### src/rtl/sobel_window_3x3.sv
// sobel_window_3x3
// Builds a 3x3 pixel window from three line-buffer rows and produces the
// Sobel gradient magnitude |Gx|+|Gy|, saturated to pixel width, together
// with a binary edge flag (unsaturated magnitude > threshold).
//
// Ports
//   clk        system clock, rising edge
//   rst        synchronous active-high reset
//   valid_in   row_top/row_mid/row_bot carry one column this cycle
//   row_top    oldest row pixel (two lines back)
//   row_mid    middle row pixel (one line back)
//   row_bot    newest row pixel (current line)
//   threshold  unsigned edge threshold
//   valid_out  edge_mag/edge_bin carry a new result this cycle
//   edge_mag   saturated gradient magnitude
//   edge_bin   1 when the unsaturated magnitude exceeds threshold
//
// Timing: a beat accepted at edge t is captured at t, shifted into the
// window at t+1, turned into Gx/Gy at t+2 and into the outputs at t+3.
// Only beats at column >= 2 produce a result, so a window never spans
// two lines.
module sobel_window_3x3 #(
  parameter int width     = 8,
  parameter int img_width = 1280
) (
  input  logic             clk,
  input  logic             rst,
  input  logic             valid_in,
  input  logic [width-1:0] row_top,
  input  logic [width-1:0] row_mid,
  input  logic [width-1:0] row_bot,
  input  logic [width-1:0] threshold,
  output logic             valid_out,
  output logic [width-1:0] edge_mag,
  output logic             edge_bin
);

  localparam int col_w = $clog2(img_width);
  localparam int acc_w = width + 3;
  localparam logic [col_w-1:0] col_last = col_w'(img_width - 1);
  localparam logic [acc_w-1:0] sat_max  = {3'b000, {width{1'b1}}};

  // Weighted 1-2-1 tap sum, zero-extended so it never overflows acc_w.
  function automatic logic [acc_w-1:0] tap_sum(
    input logic [width-1:0] a,
    input logic [width-1:0] b,
    input logic [width-1:0] c
  );
    tap_sum = {3'b000, a} + {2'b00, b, 1'b0} + {3'b000, c};
  endfunction

  // Magnitude of a two's-complement value; |-1020| still fits in acc_w.
  function automatic logic [acc_w-1:0] abs_val(input logic signed [acc_w-1:0] v);
    logic [acc_w-1:0] u;
    u = v;
    if (u[acc_w-1]) begin
      abs_val = ~u + {{(acc_w-1){1'b0}}, 1'b1};
    end else begin
      abs_val = u;
    end
  endfunction

  // Input capture stage
  logic                      in_valid_q, in_valid_d;
  logic                      in_elig_q,  in_elig_d;
  logic [2:0][width-1:0]     in_row_q,   in_row_d;   // [0]=top [1]=mid [2]=bot
  logic [col_w-1:0]          col_q,      col_d;
  // Window stage: win[r][j], r=0 top..2 bot, j=2 newest column
  logic [2:0][2:0][width-1:0] win_q,     win_d;
  logic                      s1_valid_q, s1_valid_d;
  // Gradient stage
  logic signed [acc_w-1:0]   gx_q,       gx_d;
  logic signed [acc_w-1:0]   gy_q,       gy_d;
  logic                      s2_valid_q, s2_valid_d;
  // Output stage
  logic                      valid_out_q, valid_out_d;
  logic [width-1:0]          edge_mag_q,  edge_mag_d;
  logic                      edge_bin_q,  edge_bin_d;
  logic [acc_w-1:0]          mag;

  // Next-state logic for every pipeline stage
  always_comb begin
    in_valid_d  = valid_in;
    in_elig_d   = 1'b0;
    in_row_d    = in_row_q;
    col_d       = col_q;
    win_d       = win_q;
    s1_valid_d  = in_valid_q & in_elig_q;
    gx_d        = gx_q;
    gy_d        = gy_q;
    s2_valid_d  = s1_valid_q;
    valid_out_d = s2_valid_q;
    edge_mag_d  = edge_mag_q;
    edge_bin_d  = edge_bin_q;
    mag         = abs_val(gx_q) + abs_val(gy_q);

    // Column tracking: columns 0 and 1 complete windows that still hold
    // the previous line's tail, so they are marked ineligible.
    if (valid_in) begin
      in_row_d  = {row_bot, row_mid, row_top};
      in_elig_d = (col_q >= col_w'(2));
      if (col_q == col_last) begin
        col_d = '0;
      end else begin
        col_d = col_q + col_w'(1);
      end
    end else begin
      col_d = col_q;
    end

    // Window shift, holding across gaps
    if (in_valid_q) begin
      for (int r = 0; r < 3; r++) begin
        win_d[r][0] = win_q[r][1];
        win_d[r][1] = win_q[r][2];
        win_d[r][2] = in_row_q[r];
      end
    end else begin
      win_d = win_q;
    end

    // Gradients from the freshly shifted window
    if (s1_valid_q) begin
      gx_d = $signed(tap_sum(win_q[0][2], win_q[1][2], win_q[2][2])
                   - tap_sum(win_q[0][0], win_q[1][0], win_q[2][0]));
      gy_d = $signed(tap_sum(win_q[2][0], win_q[2][1], win_q[2][2])
                   - tap_sum(win_q[0][0], win_q[0][1], win_q[0][2]));
    end else begin
      gx_d = gx_q;
      gy_d = gy_q;
    end

    // Saturation and threshold; outputs hold when no result is produced
    if (s2_valid_q) begin
      if (mag > sat_max) begin
        edge_mag_d = {width{1'b1}};
      end else begin
        edge_mag_d = mag[width-1:0];
      end
      edge_bin_d = (mag > {3'b000, threshold});
    end else begin
      edge_mag_d = edge_mag_q;
      edge_bin_d = edge_bin_q;
    end
  end

  // State registers with synchronous reset
  always_ff @(posedge clk) begin
    if (rst) begin
      in_valid_q  <= 1'b0;
      in_elig_q   <= 1'b0;
      in_row_q    <= '0;
      col_q       <= '0;
      win_q       <= '0;
      s1_valid_q  <= 1'b0;
      gx_q        <= '0;
      gy_q        <= '0;
      s2_valid_q  <= 1'b0;
      valid_out_q <= 1'b0;
      edge_mag_q  <= '0;
      edge_bin_q  <= 1'b0;
    end else begin
      in_valid_q  <= in_valid_d;
      in_elig_q   <= in_elig_d;
      in_row_q    <= in_row_d;
      col_q       <= col_d;
      win_q       <= win_d;
      s1_valid_q  <= s1_valid_d;
      gx_q        <= gx_d;
      gy_q        <= gy_d;
      s2_valid_q  <= s2_valid_d;
      valid_out_q <= valid_out_d;
      edge_mag_q  <= edge_mag_d;
      edge_bin_q  <= edge_bin_d;
    end
  end

  assign valid_out = valid_out_q;
  assign edge_mag  = edge_mag_q;
  assign edge_bin  = edge_bin_q;

endmodule
### config.mk
export PLATFORM = asap7
export DESIGN_NAME = sobel_window_3x3
export DESIGN_NICKNAME = d
export VERILOG_FILES = /design/src/rtl/sobel_window_3x3.sv
export SDC_FILE = /design/constraint.sdc
export NUM_CORES = 1
export LEC_CHECK = 0
export BUFFER_PORTS_ARGS = -buffer_cell BUFx2_ASAP7_75t_R
export CORE_ASPECT_RATIO = 1.4
export CORE_UTILIZATION = 62
export CORNER = TC
export DETAILED_ROUTE_END_ITERATION = 7
export PLACE_DENSITY_LB_ADDON = 0.1
export REMOVE_ABC_BUFFERS = 1
export SYNTH_ARGS = -nofsm -noshare
export SYNTH_HDL_FRONTEND = slang
export SYNTH_SLANG_ARGS = --single-unit
### constraint.sdc
# times in ps, capacitances in fF
create_clock -name clk -period 615 [get_ports clk]
set_input_delay 123 -clock clk [delete_from_list [all_inputs] [get_ports clk]]
set_output_delay 123 -clock clk [all_outputs]
set_load 1 [all_outputs]
======== Word-level counts from Yosys, hierarchy flattened ========
Index checks and enable logic that the tools add are counted.
cells by class
  add/subtract/negate cells ............... 14
  equality and inequality tests ........... 1
  $lt $le $gt $ge ......................... 3
  bitwise logic cells ..................... 4
  mux-type cells .......................... 4
  reduce and logical (&&, ||, !) cells .... 1
operator list
  kind                   count
  $add 10x8->11          4
  $add 8x9->10           4
  $add 11x1->11 const B  3
  $mux 11                3
  $not 11->11            2
  $sub 11x11->11         2
  $add 11x11->11         1
  $eq 11x11->1 const B   1
  $ge 11x2->1 const B    1
  $gt 11x8->1            1
  $gt 11x8->1 const B    1
  $mux 8                 1
  $reduce_or 2->1        1
  $and 1x1->1            1
  $not 1->1              1
word-level totals
  bits in registers ....................... 143
  input bits .............................. 35
  output and inout bits ................... 10
  logic and storage cells ................. 49

======== Logic depth before layout (Yosys ltp) ========
Gate-level depths: netlist (run 1).
  word-level depth ........................ 6
  gate-level depth with buffers ........... 17
  depth with buffers taken out ............ 17

======== Least setup slack after synthesis (run 1) ========
No wires, ideal clock.
  kind .................................... reg2reg
  from .................................... register win_q[18] (netlist bit)
  to ...................................... register gy_q[9]
  period minus slack after synthesis ...... 582.4 ps
  cell stages (with the launch flop) ...... 17
  setup time .............................. 17.3 ps
  data arrival time ....................... 565.0 ps
  setup slack ............................. 32.6 ps
  buffers on the path ..................... 0
  data required time ...................... 597.7 ps
  cell sequence ........................... DFFHQNx1 -> INVx1 -> FAx1 -> INVx1 -> FAx1 -> FAx1 -> INVx1 -> FAx1 -> MAJx2 -> MAJx2 -> MAJx2 -> MAJx2 -> MAJx2 -> MAJx2 -> XNOR2x2 -> AO21x1 -> AND2x2
on the way
  cells in the longest elaborated chain, start to end .. 2
RTL lines
  what                      line  RTL
  start: declaration        69    logic [2:0][2:0][width-1:0] win_q, win_d;
  start signal: assignment  167   win_q <= win_d;
  $add 10x8->11             49    tap_sum = {3'b000, a} + {2'b00, b, 1'b0} + {3'b000, c};
  $sub 11x11->11            127   - tap_sum(win_q[0][0], win_q[0][1], win_q[0][2]));
  end signal: assignment    170   gy_q <= gy_d;
  end: declaration          73    logic signed [acc_w-1:0] gy_q, gy_d;
No other way between the ends.
A chain may end at the register's enable or synchronous reset.

======== Worst setup path after layout (run 1) ========
  from .................................... register win_q[66] (netlist bit)
  to ...................................... register gy_q[10]
The elaborated chain is that of the path after synthesis.

==> summary.txt, run 1 <==
Placed design
  • PortBufs: 43
  • Detailed placer's ending HPWL: between 1000 and 1500 um
  • Final GP Congestion: 0.539
  • Placed insts: about 1000

Routing
  • WL per Instance: 1.54 um
  • TritonRoute pass-1 iters: 4
  • Vias per cell: 6.42
  • Via count: between 6000 and 7000
  • Residual DRC: 0
  • Final WL: 1600 um
  • Post-route ant nets: 0
  • DR iter-0 viols: 215

Run status
  • Failing checks: max-slew violations
  • Status: finished with violations

Final layout
  • Finished Layout Cells: 1039
  • Ant diodes: 0
  • Share of cells above drive strength 1: 0.376
  • Fillers: 902
  • Nets@finish: 1008
  • Register area: just over 40 um^2
  • Multi-input logic area: 64.6 um^2
  • Area growth syn-to-layout: 9.36%

Synth
  • Post-synthesis compound-gate area fraction: 0.162
  • #FFs+latches synth: 142
  • Mapped Area: approximately 120 um^2
  • Yosys warns: 1
  • Async set-reset flop share out of synthesis: 0
  • Synthesized instance count: 873
  • Most common cell in the netlist: INVx1
  • Top cell type's share of synthesized area: 0.355
  • Simple-Gate Fraction of Synth Area: 0.156
  • Cell accounting for the most synthesized area: DFFHQNx1
  • Top_reg_cell synth: DFFHQNx1
  • Main combinational cell family by area after synthesis: compound AO/OA/AOI/OAI gates
  • Xor and xnor fraction of the mapped netlist area: 0.0826
  • Syn_area_per_cell: 0.134 um^2
  • Distinct cells, synth: 32
  • Synth area leaders: DFFHQNx1, OA211x2, FAx1
  • Synth cell count leaders: INVx1, DFFHQNx1, NAND2x1
  • Sequential-to-total area share from yosys stat: 0.355
  • Adder-cell share of the synthesized area: 0.153

Power and ir drop
  • Clock Power Share: 0.304
  • Power Dens Cells: 7270 nW/um^2
  • Logic pwr share: 0.367
  • P_sw: ~0.28 mW
  • Leakage: between 100 and 150 nW
  • Sequential power share: 0.329
  • Sw frac: 0.306
  • Peak VDD IR: 2.19 mV
  • P_int: 0.644 mW

STA
  • Slew @ Worst Pin: 368 ps
  • Layout Skew: 6.24 ps
  • RSZ-0062 raised after global routing: yes
  • Upper clock frequency limit: approximately 1600 MHz
  • Setup-failing EPs final: 0
  • Max_slew headroom: -0.150
  • Setup TNS: 0 ps
  • Final max-slew violation count: between 80 and 90
  • Final period util: 0.986
  • Final Hold Fails: 0
  • Tmin final: 607 ps

Setup path
  • Critical path type: register to register
  • R2r endpoint: gy_q[10]
  • RR Startpoint: win_q[66]
  • Critical path startpoint: win_q[66]
  • Critical Path Fanout Max: 3
  • Reg2Reg Depth: 16
  • CP Capture Type: register
  • Required @ worst endpoint: 688 ps
  • Startpoint Class: register
  • Register-to-Register Setup Slack: 8 ps
  • Crit path DAT: 680 ps

Global route
  • Vias in the first global route: 6732
  • First-pass GRT wire length: 2800 um
  • Total gr overflow: 0
  • Pin count of the biggest net entering global routing: 130
  • Tot GR Track Use: 0.0853

Clock network
  • Deepest clock path buffer count: 2
  • CTS tree: done
  • Root Buffer: BUFx4
  • CTS HTree Levels: 4
  • CTS sink count: 142
  • Clock slew at reported path FFs: between 15 and 20 ps
  • Skew-Pair Late Insertion Delay: approximately 85 ps
  • Hold_buf cts: 0
  • Num CTS Buffers: 17

Floorplan
  • Core Area: roughly 180 um^2
  • Chip height: 18.2 um
  • Initial Utilization: 0.634
  • Rows: 59
  • Ports: 45
  • Full die area: between 200 and 250 um^2
  • Die width: 13.6 um

Hold path
  • Hold Crit Depth: 2
  • Endpoint, Worst Hold: in_valid_q
  • Hold crit path type: primary input to register
  • Hold path start: valid_in

Run
  • Max Cap Viol: 0
[power by group through the flow]
stage | sequential (mW) | clock [mW] | combinational (mW)
final | 0.305 | 0.283 | 0.340
after global routing | 0.306 | 0.295 | 0.356
after CTS | 0.306 | 0.285 | 0.342
after detailed placement | 0.314 | 0 | 0.341
after global placement | 0.314 | 0 | 0.338
after floorplan | 0.315 | 0 | 0.314
[cell type report]
class                           instances  area share
Tap cell                              118      0.0270
Clock buffer                           21      0.0347
Clock inverter                         11      0.0122
Sequential cell                       142       0.325
Inverter                              168      0.0582
Multi-Input combinational cell        519       0.506
Timing Repair Buffer                   60      0.0371
[worst max-delay path, stage by stage, from the launching register on]
cell,delay [ps]
DFFHQNx1,70
FAx1,58
INVx1,19
FAx1,53
BUFx3,26
FAx1,48
INVx1,22
FAx1,30
INVx1,22
FAx1,29
MAJx2,37
MAJx2,32
MAJx2,30
MAJx2,31
MAJx2,30
MAJx2,27
OA211x2,30
[cells in the final DEF, fill, tap and decap left out, types with 5 or more instances in the layout]
| cell type | instances |
|---|---|
| NAND2x1 | 125 |
| XOR2x2 | 22 |
| BUFx3 | 15 |
| DFFHQNx1 | 141 |
| OA211x2 | 118 |
| MAJx2 | 33 |
| AND3x1 | 14 |
| AOI221x1 | 7 |
| OAI21x1 | 6 |
| BUFx10 | 16 |
| INVx2 | 5 |
| FAx1 | 65 |
| INVx1 | 163 |
| OR2x2 | 10 |
| OR3x1 | 9 |
| AND2x2 | 15 |
| OA21x2 | 5 |
| BUFx2 | 44 |
| NOR2x1 | 15 |
| AO21x1 | 14 |
| XNOR2x2 | 37 |
[repair_timing]
| action | CTS | global route |
|---|---|---|
| endpoints found under the hold margin | 0 | 0 |
| endpoints found under the setup margin | 0 | 3 |
| gates resized for setup | 0 | 3 |
| setup buffers | 0 | 1 |
[worst max-delay path by stage]
stage	slack, ps	to	cells past startpoint
2_1_floorplan	12	win_q[0]	1
3_3_place_gp	21	gx_q[10]	17
3_5_place_dp	12	gy_q[9]	17
4_1_cts	5	gy_q[10]	17
5_1_grt	-6	gy_q[10]	16
6_report	8	gy_q[10]	16
[registers in the layout, indices dropped and copies added, names as in the netlist]
name,count
col_q,11
edge_bin,1
edge_mag,8
gx_q,11
gy_q,10
in_elig_q,1
in_row_q,24
in_valid_q,1
s1_valid_q,1
s2_valid_q,1
valid_out,1
win_q,72
[metrics by stage]
step	power, mW	instance area [um^2]	hold WS [ps]	utilization	setup slack (ps)
finish	0.928	128	60.1	0.693	8.32
global route	0.957	128	56.4	0.693	-6.26
CTS	0.933	127	57.7	0.692	5.23
detailed placement	0.656	121	59.1	0.660	11.8
global placement	0.652	121	59.9	0.660	20.8
floorplan	0.629	113	55.6	-	11.9
[routing by layer]
metal	wire length, um	GRT usage	vias up	share of wire
M3	925	0.198	182	0.58
M5	36	0.0236	0	0.022
M1	-	-	2734	-
M4	84	0.0240	35	0.052
M7	0	0	-	0
M6	0	0	0	0
M2	558	0.167	3723	0.35
[logic make-up (layout without fill, tap and decap cells)]
group,after synthesis,in the layout
flip-flops,142,142
adder cells (fa/ha/maj),100,100
buffers and inverters,212,260
XOR/XNOR,60,60
AO/OA/AOI/OAI,158,158
AND/OR/NAND/NOR,201,201
No activity file was read; power rests on OpenSTA's default activity.
==> run 2, diff against run 1 <==
- CORE_UTILIZATION: 62 -> 64
- clock period: 615 -> 700 ps (I/O delays scaled with it)
==> summary.txt, run 2 (synthesized netlist as in run 1, its figures left out) <==
Run status
  • Status: finished, final reports clean (was finished with violations)

STA
  • Tmin final: 623 ps (was 607 ps)
  • Final Hold Fails: 0 (unchanged)
  • Final worst-path setup slack: 77.1 ps (was 8.32 ps)
  • Hold_ws: 58.0 ps (was 60.1 ps)
  • Final max-slew violation count: 0 (was 81)
  • Setup TNS: 0 ps (unchanged)
  • Slew @ Worst Pin: 228 ps (was 368 ps)
  • Upper clock frequency limit: 1610 MHz (was 1650 MHz)
  • Max_slew headroom: 0.289 (was -0.150)
  • RSZ-0062 raised after global routing: no (was yes)
  • Setup-failing EPs final: 0 (unchanged)
  • Layout Skew: 5.48 ps (was 6.24 ps)
  • Final period util: 0.890 (was 0.986)

Floorplan
  • Ports: 45 (unchanged)
  • Rows: 58 (was 59)
  • Die width: 13.4 um (was 13.6 um)
  • Core Area: 178 um^2 (was 184 um^2)
  • Chip height: 18.0 um (was 18.2 um)
  • Full die area: 241 um^2 (was 248 um^2)
  • Initial Utilization: 0.657 (was 0.634)

Global route
  • Pin count of the biggest net entering global routing: 79 (was 130)
  • M2 usage: 0.180 (was 0.167)
  • Vias in the first global route: 6843 (was 6732)
  • M3 Use GR: 0.199 (was 0.198)
  • First-pass GRT wire length: 2860 um (was 2800 um)
  • Total gr overflow: 0 (unchanged)
  • GRT M4 Usage: 0.0203 (was 0.0240)
  • Top Usage Layer GRT: M3 (unchanged)
  • Tot GR Track Use: 0.0883 (was 0.0853)

Setup path
  • Crit path DAT: 696 ps (was 680 ps)
  • Register-to-Register Setup Slack: 77 ps (was 8 ps)
  • CP Capture Type: register (unchanged)
  • Required @ worst endpoint: 773 ps (was 688 ps)
  • Startpoint Class: register (unchanged)
  • RR Startpoint: win_q[18] (was win_q[66])
  • Reg2Reg Depth: 16 (unchanged)
  • Critical path type: register to register (unchanged)
  • Critical Path Fanout Max: 3 (unchanged)
  • R2r endpoint: gy_q[10] (unchanged)

Hold path
  • Hold path start: in_elig_q (was valid_in)
  • Hold Crit Depth: 2 (unchanged)
  • Hold crit path type: register to register (was primary input to register)
  • Endpoint, Worst Hold: s1_valid_q (was in_valid_q)

Clock network
  • CTS sink count: 142 (unchanged)
  • Num CTS Buffers: 17 (unchanged)
  • Deepest clock path buffer count: 2 (unchanged)
  • PostCTS Resize Cnt: 0 (unchanged)
  • Post-CTS setup buffer count: 0 (unchanged)
  • CTS HTree Levels: 4 (unchanged)
  • Hold_buf cts: 0 (unchanged)
  • CTS tree: done (unchanged)
  • Clock slew at reported path FFs: 15 ps (was 17 ps)
  • Skew-Pair Late Insertion Delay: 83 ps (was 85 ps)
  • Root Buffer: BUFx4 (unchanged)

Run
  • Max Cap Viol: 0 (unchanged)

Final layout
  • Share of cells above drive strength 1: 0.363 (was 0.376)
  • Most frequent cells in the layout: INVx1, DFFHQNx1, NAND2x1, OA211x2, FAx1 (unchanged)
  • Ant diodes: 0 (unchanged)
  • Layout Utilization: 0.711 (was 0.693)
  • Max FFs per register: 72 (unchanged)
  • Nets@finish: 995 (was 1008)
  • Biggest registers after layout: win_q x72, in_row_q x24 (unchanged)
  • Largest reg by FF count: win_q (unchanged)
  • Area growth syn-to-layout: 8.13% (was 9.36%)
  • Leading cell type in the layout, fill and taps excluded: INVx1 (unchanged)
  • Fillers: 901 (was 902)

Power and ir drop
  • Peak VDD IR: 2.04 mV (was 2.19 mV)
  • Power Dens Cells: 6420 nW/um^2 (was 7270 nW/um^2)
  • Total Power: 0.810 mW (was 0.928 mW)
  • Leakage: 106 nW (was 108 nW)

Placed design
  • Final GP Congestion: 0.549 (was 0.539)
  • DP Worst Slack: 76.2 ps (was 11.8 ps)
  • Detailed placer's ending HPWL: 1240 um (was 1210 um)
  • PortBufs: 43 (unchanged)

Routing
  • Post-route ant nets: 0 (unchanged)
  • WL per Instance: 1.58 um (was 1.54 um)
  • DR iter-0 viols: 238 (was 215)
  • TritonRoute pass-1 iters: 4 (unchanged)
  • Residual DRC: 0 (unchanged)
  • Final WL: 1620 um (was 1600 um)
  • Via count: 6722 (was 6674)
  • Vias per cell: 6.56 (was 6.42)
## run 2: through the flow
| step | instance area, um^2 | instances |
|---|---|---|
| after floorplan | 113 | 829 |
| after global placement | 120 | 992 |
| after detailed placement | 120 | 992 |
| after CTS | 126 | 1024 |
| after global routing | 126 | 1024 |
| final | 126 | 1024 |
## run 2: area by class of cell
type	instances	area (um^2)	area share
timing repair buffer	47	3.60	0.0285
multi-input combinational	519	64.6	0.512
sequential	142	41.4	0.328
inverter	168	7.38	0.0585
clock inverter	5	0.671	0.00532
clock buffer	27	5.13	0.0407
tap	116	3.38	0.0268
## run 2: critical path: stages (launching register included)
cell	delay, ps
DFFHQNx1	66
INVx1	27
FAx1	48
INVx1	21
FAx1	69
FAx1	64
INVx1	22
FAx1	29
INVx1	21
FAx1	28
MAJx2	36
MAJx2	31
MAJx2	30
MAJx2	31
MAJx2	30
MAJx2	28
OA211x2	31
## run 2: layer usage
metal | up-vias | share of wire | wire (um)
M7 | - | 0 | 0
M6 | 0 | 0 | 0
M5 | 0 | 0.025 | 41
M4 | 41 | 0.061 | 98
M3 | 237 | 0.56 | 913
M2 | 3735 | 0.35 | 565
M1 | 2709 | - | -
## run 2: worst max path at each step
stage          slack, ps  startpoint        to  cells past startpoint
2_1_floorplan         97  in_valid_q  win_q[0]                      1
3_3_place_gp          91   win_q[18]   gy_q[9]                     16
3_5_place_dp          76   win_q[18]   gy_q[9]                     16
4_1_cts               72   win_q[18]  gy_q[10]                     16
5_1_grt               49   win_q[18]  gy_q[10]                     16
6_report              77   win_q[18]  gy_q[10]                     16
## run 2: power breakdown
part / switching, mW / internal (mW) / total, mW
registers: 0.0147 / 0.254 / 0.269
clock network: 0.0947 / 0.153 / 0.248
logic: 0.127 / 0.165 / 0.293
total: 0.237 / 0.573 / 0.810
==> run 3, diff against run 2 <==
- CORE_ASPECT_RATIO: 1.4 -> unset
- HOLD_SLACK_MARGIN: unset -> 5.0
==> summary.txt, run 3 (synthesized netlist as in run 1, its figures left out) <==
Hold path
  • Hold crit path type: register to register (unchanged)

Global route
  • Top Usage Layer GRT: M2 (was M3)
  • Pin count of the biggest net entering global routing: 79 (unchanged)
  • First-pass GRT wire length: 2810 um (was 2860 um)
  • M2 usage: 0.191 (was 0.180)
  • Tot GR Track Use: 0.0858 (was 0.0883)
  • Total gr overflow: 0 (unchanged)
  • M3 Use GR: 0.180 (was 0.199)
  • Vias in the first global route: 6520 (was 6843)
  • GRT M4 Usage: 0.0250 (was 0.0203)

Final layout
  • Biggest registers after layout: win_q x72, in_row_q x24 (unchanged)
  • Ant diodes: 0 (unchanged)
  • Largest reg by FF count: win_q (unchanged)
  • Max FFs per register: 72 (unchanged)
  • Fillers: 863 (was 901)
  • Nets@finish: 996 (was 995)
  • Share of cells above drive strength 1: 0.364 (was 0.363)
  • Most frequent cells in the layout: INVx1, DFFHQNx1, NAND2x1, OA211x2, FAx1 (unchanged)
  • Leading cell type in the layout, fill and taps excluded: INVx1 (unchanged)
  • Area growth syn-to-layout: 8.12% (was 8.13%)
  • Post-route cell area: 126 um^2 (about the same)

Clock network
  • CTS sink count: 142 (unchanged)
  • Hold_buf cts: 0 (unchanged)
  • Clock slew at reported path FFs: 15 ps (about the same)
  • Deepest clock path buffer count: 2 (unchanged)
  • Skew-Pair Late Insertion Delay: 86 ps (was 83 ps)
  • Num CTS Buffers: 17 (unchanged)
  • CTS tree: done (unchanged)
  • Root Buffer: BUFx4 (unchanged)
  • CTS HTree Levels: 4 (unchanged)
  • Post-CTS setup buffer count: 0 (unchanged)
  • PostCTS Resize Cnt: 0 (unchanged)

STA
  • Setup-failing EPs final: 0 (unchanged)
  • Final period util: 0.894 (was 0.890)
  • Layout Skew: 7.66 ps (was 5.48 ps)
  • Final max-slew violation count: 0 (unchanged)
  • Setup TNS: 0 ps (unchanged)
  • Max_slew headroom: 0.260 (was 0.289)
  • RSZ-0062 raised after global routing: no (unchanged)
  • Slew @ Worst Pin: 237 ps (was 228 ps)
  • Tmin final: 626 ps (was 623 ps)
  • Final Hold Fails: 0 (unchanged)
  • Upper clock frequency limit: 1600 MHz (was 1610 MHz)

Placed design
  • Final GP Congestion: 0.560 (was 0.549)
  • Placed cell area: 120 um^2 (about the same)
  • PortBufs: 43 (unchanged)
  • Detailed placer's ending HPWL: 1210 um (was 1240 um)

Routing
  • TritonRoute pass-1 iters: 4 (unchanged)
  • Via count: 6828 (was 6722)
  • WL per Instance: 1.60 um (was 1.58 um)
  • Vias per cell: 6.78 (was 6.56)
  • Post-route ant nets: 0 (unchanged)
  • DR iter-0 viols: 213 (was 238)
  • Final WL: 1610 um (was 1620 um)
  • Residual DRC: 0 (unchanged)

Floorplan
  • Rows: 49 (was 58)
  • Initial Utilization: 0.656 (was 0.657)
  • Chip height: 15.5 um (was 18.0 um)
  • Ports: 45 (unchanged)
  • Core Area: 178 um^2 (about the same)
  • Die width: 15.5 um (was 13.4 um)
  • Full die area: 240 um^2 (was 241 um^2)

Power and ir drop
  • Power Dens Cells: 6580 nW/um^2 (was 6420 nW/um^2)
  • Peak VDD IR: 2.76 mV (was 2.04 mV)
  • Leakage: 107 nW (was 106 nW)

Run status
  • Status: finished, final reports clean (unchanged)

Setup path
  • Crit path DAT: 702 ps (was 696 ps)
  • Required @ worst endpoint: 776 ps (was 773 ps)
  • CP Capture Type: register (unchanged)
  • Startpoint Class: register (unchanged)
  • Critical path type: register to register (unchanged)
  • Register-to-Register Setup Slack: 74 ps (was 77 ps)
  • Critical Path Fanout Max: 3 (unchanged)

Run
  • Max Cap Viol: 0 (unchanged)
-- run 3: power by group --
part	internal, mW	switching [mW]	total [mW]	leakage (nW)
Clock	0.167	0.100	0.268	9.00
Sequential	0.254	0.0148	0.269	31.8
Combinational	0.165	0.128	0.293	66.0
-- run 3: routing by layer --
metal | routed length, um | vias to the layer above
M7 | 0 | -
M6 | 0 | 0
M5 | 29 | 0
M4 | 102 | 37
M3 | 850 | 237
M2 | 625 | 3845
M1 | - | 2709
-- run 3: final timing paths --
check / from / to / cells past startpoint
max reg2reg: win_q[19] / gy_q[10] / 14
max: win_q[19] / gy_q[10] / 14
min reg2reg: in_elig_q / s1_valid_q / 2
min: in_elig_q / s1_valid_q / 2
-- run 3: critical path: stages (launching register included) --
cell and delay (ps):
DFFHQNx1 66, INVx1 26, FAx1 51, INVx1 23, FAx1 70, FAx1 98, INVx1 30, FAx1 34
MAJx2 37, MAJx2 32, MAJx2 30, MAJx2 32, MAJx2 30, MAJx2 27, OA211x2 31
-- run 3: layout make-up --
| type | count | area (um^2) | share of cell area |
|---|---|---|---|
| Sequential cell | 142 | 41.4 | 0.328 |
| Tap cell | 98 | 2.86 | 0.0227 |
| Multi-Input combinational cell | 519 | 64.6 | 0.512 |
| Timing Repair Buffer | 48 | 3.63 | 0.0288 |
| Clock inverter | 8 | 0.919 | 0.00728 |
| Inverter | 168 | 7.38 | 0.0585 |
| Clock buffer | 24 | 5.37 | 0.0425 |
-- run 3: stage by stage --
stage | hold slack (ps) | instances | utilization | setup WS, ps | power, mW
after CTS | 59.7 | 1007 | 0.709 | 69.8 | 0.834
after floorplan | 55.6 | 829 | - | 96.9 | 0.553
after detailed placement | 59.7 | 975 | 0.674 | 76.6 | 0.572
final | 59.1 | 1007 | 0.709 | 74.3 | 0.830
after global placement | 60.0 | 975 | 0.674 | 87.4 | 0.568
after global routing | 60.4 | 1007 | 0.709 | 46.5 | 0.854
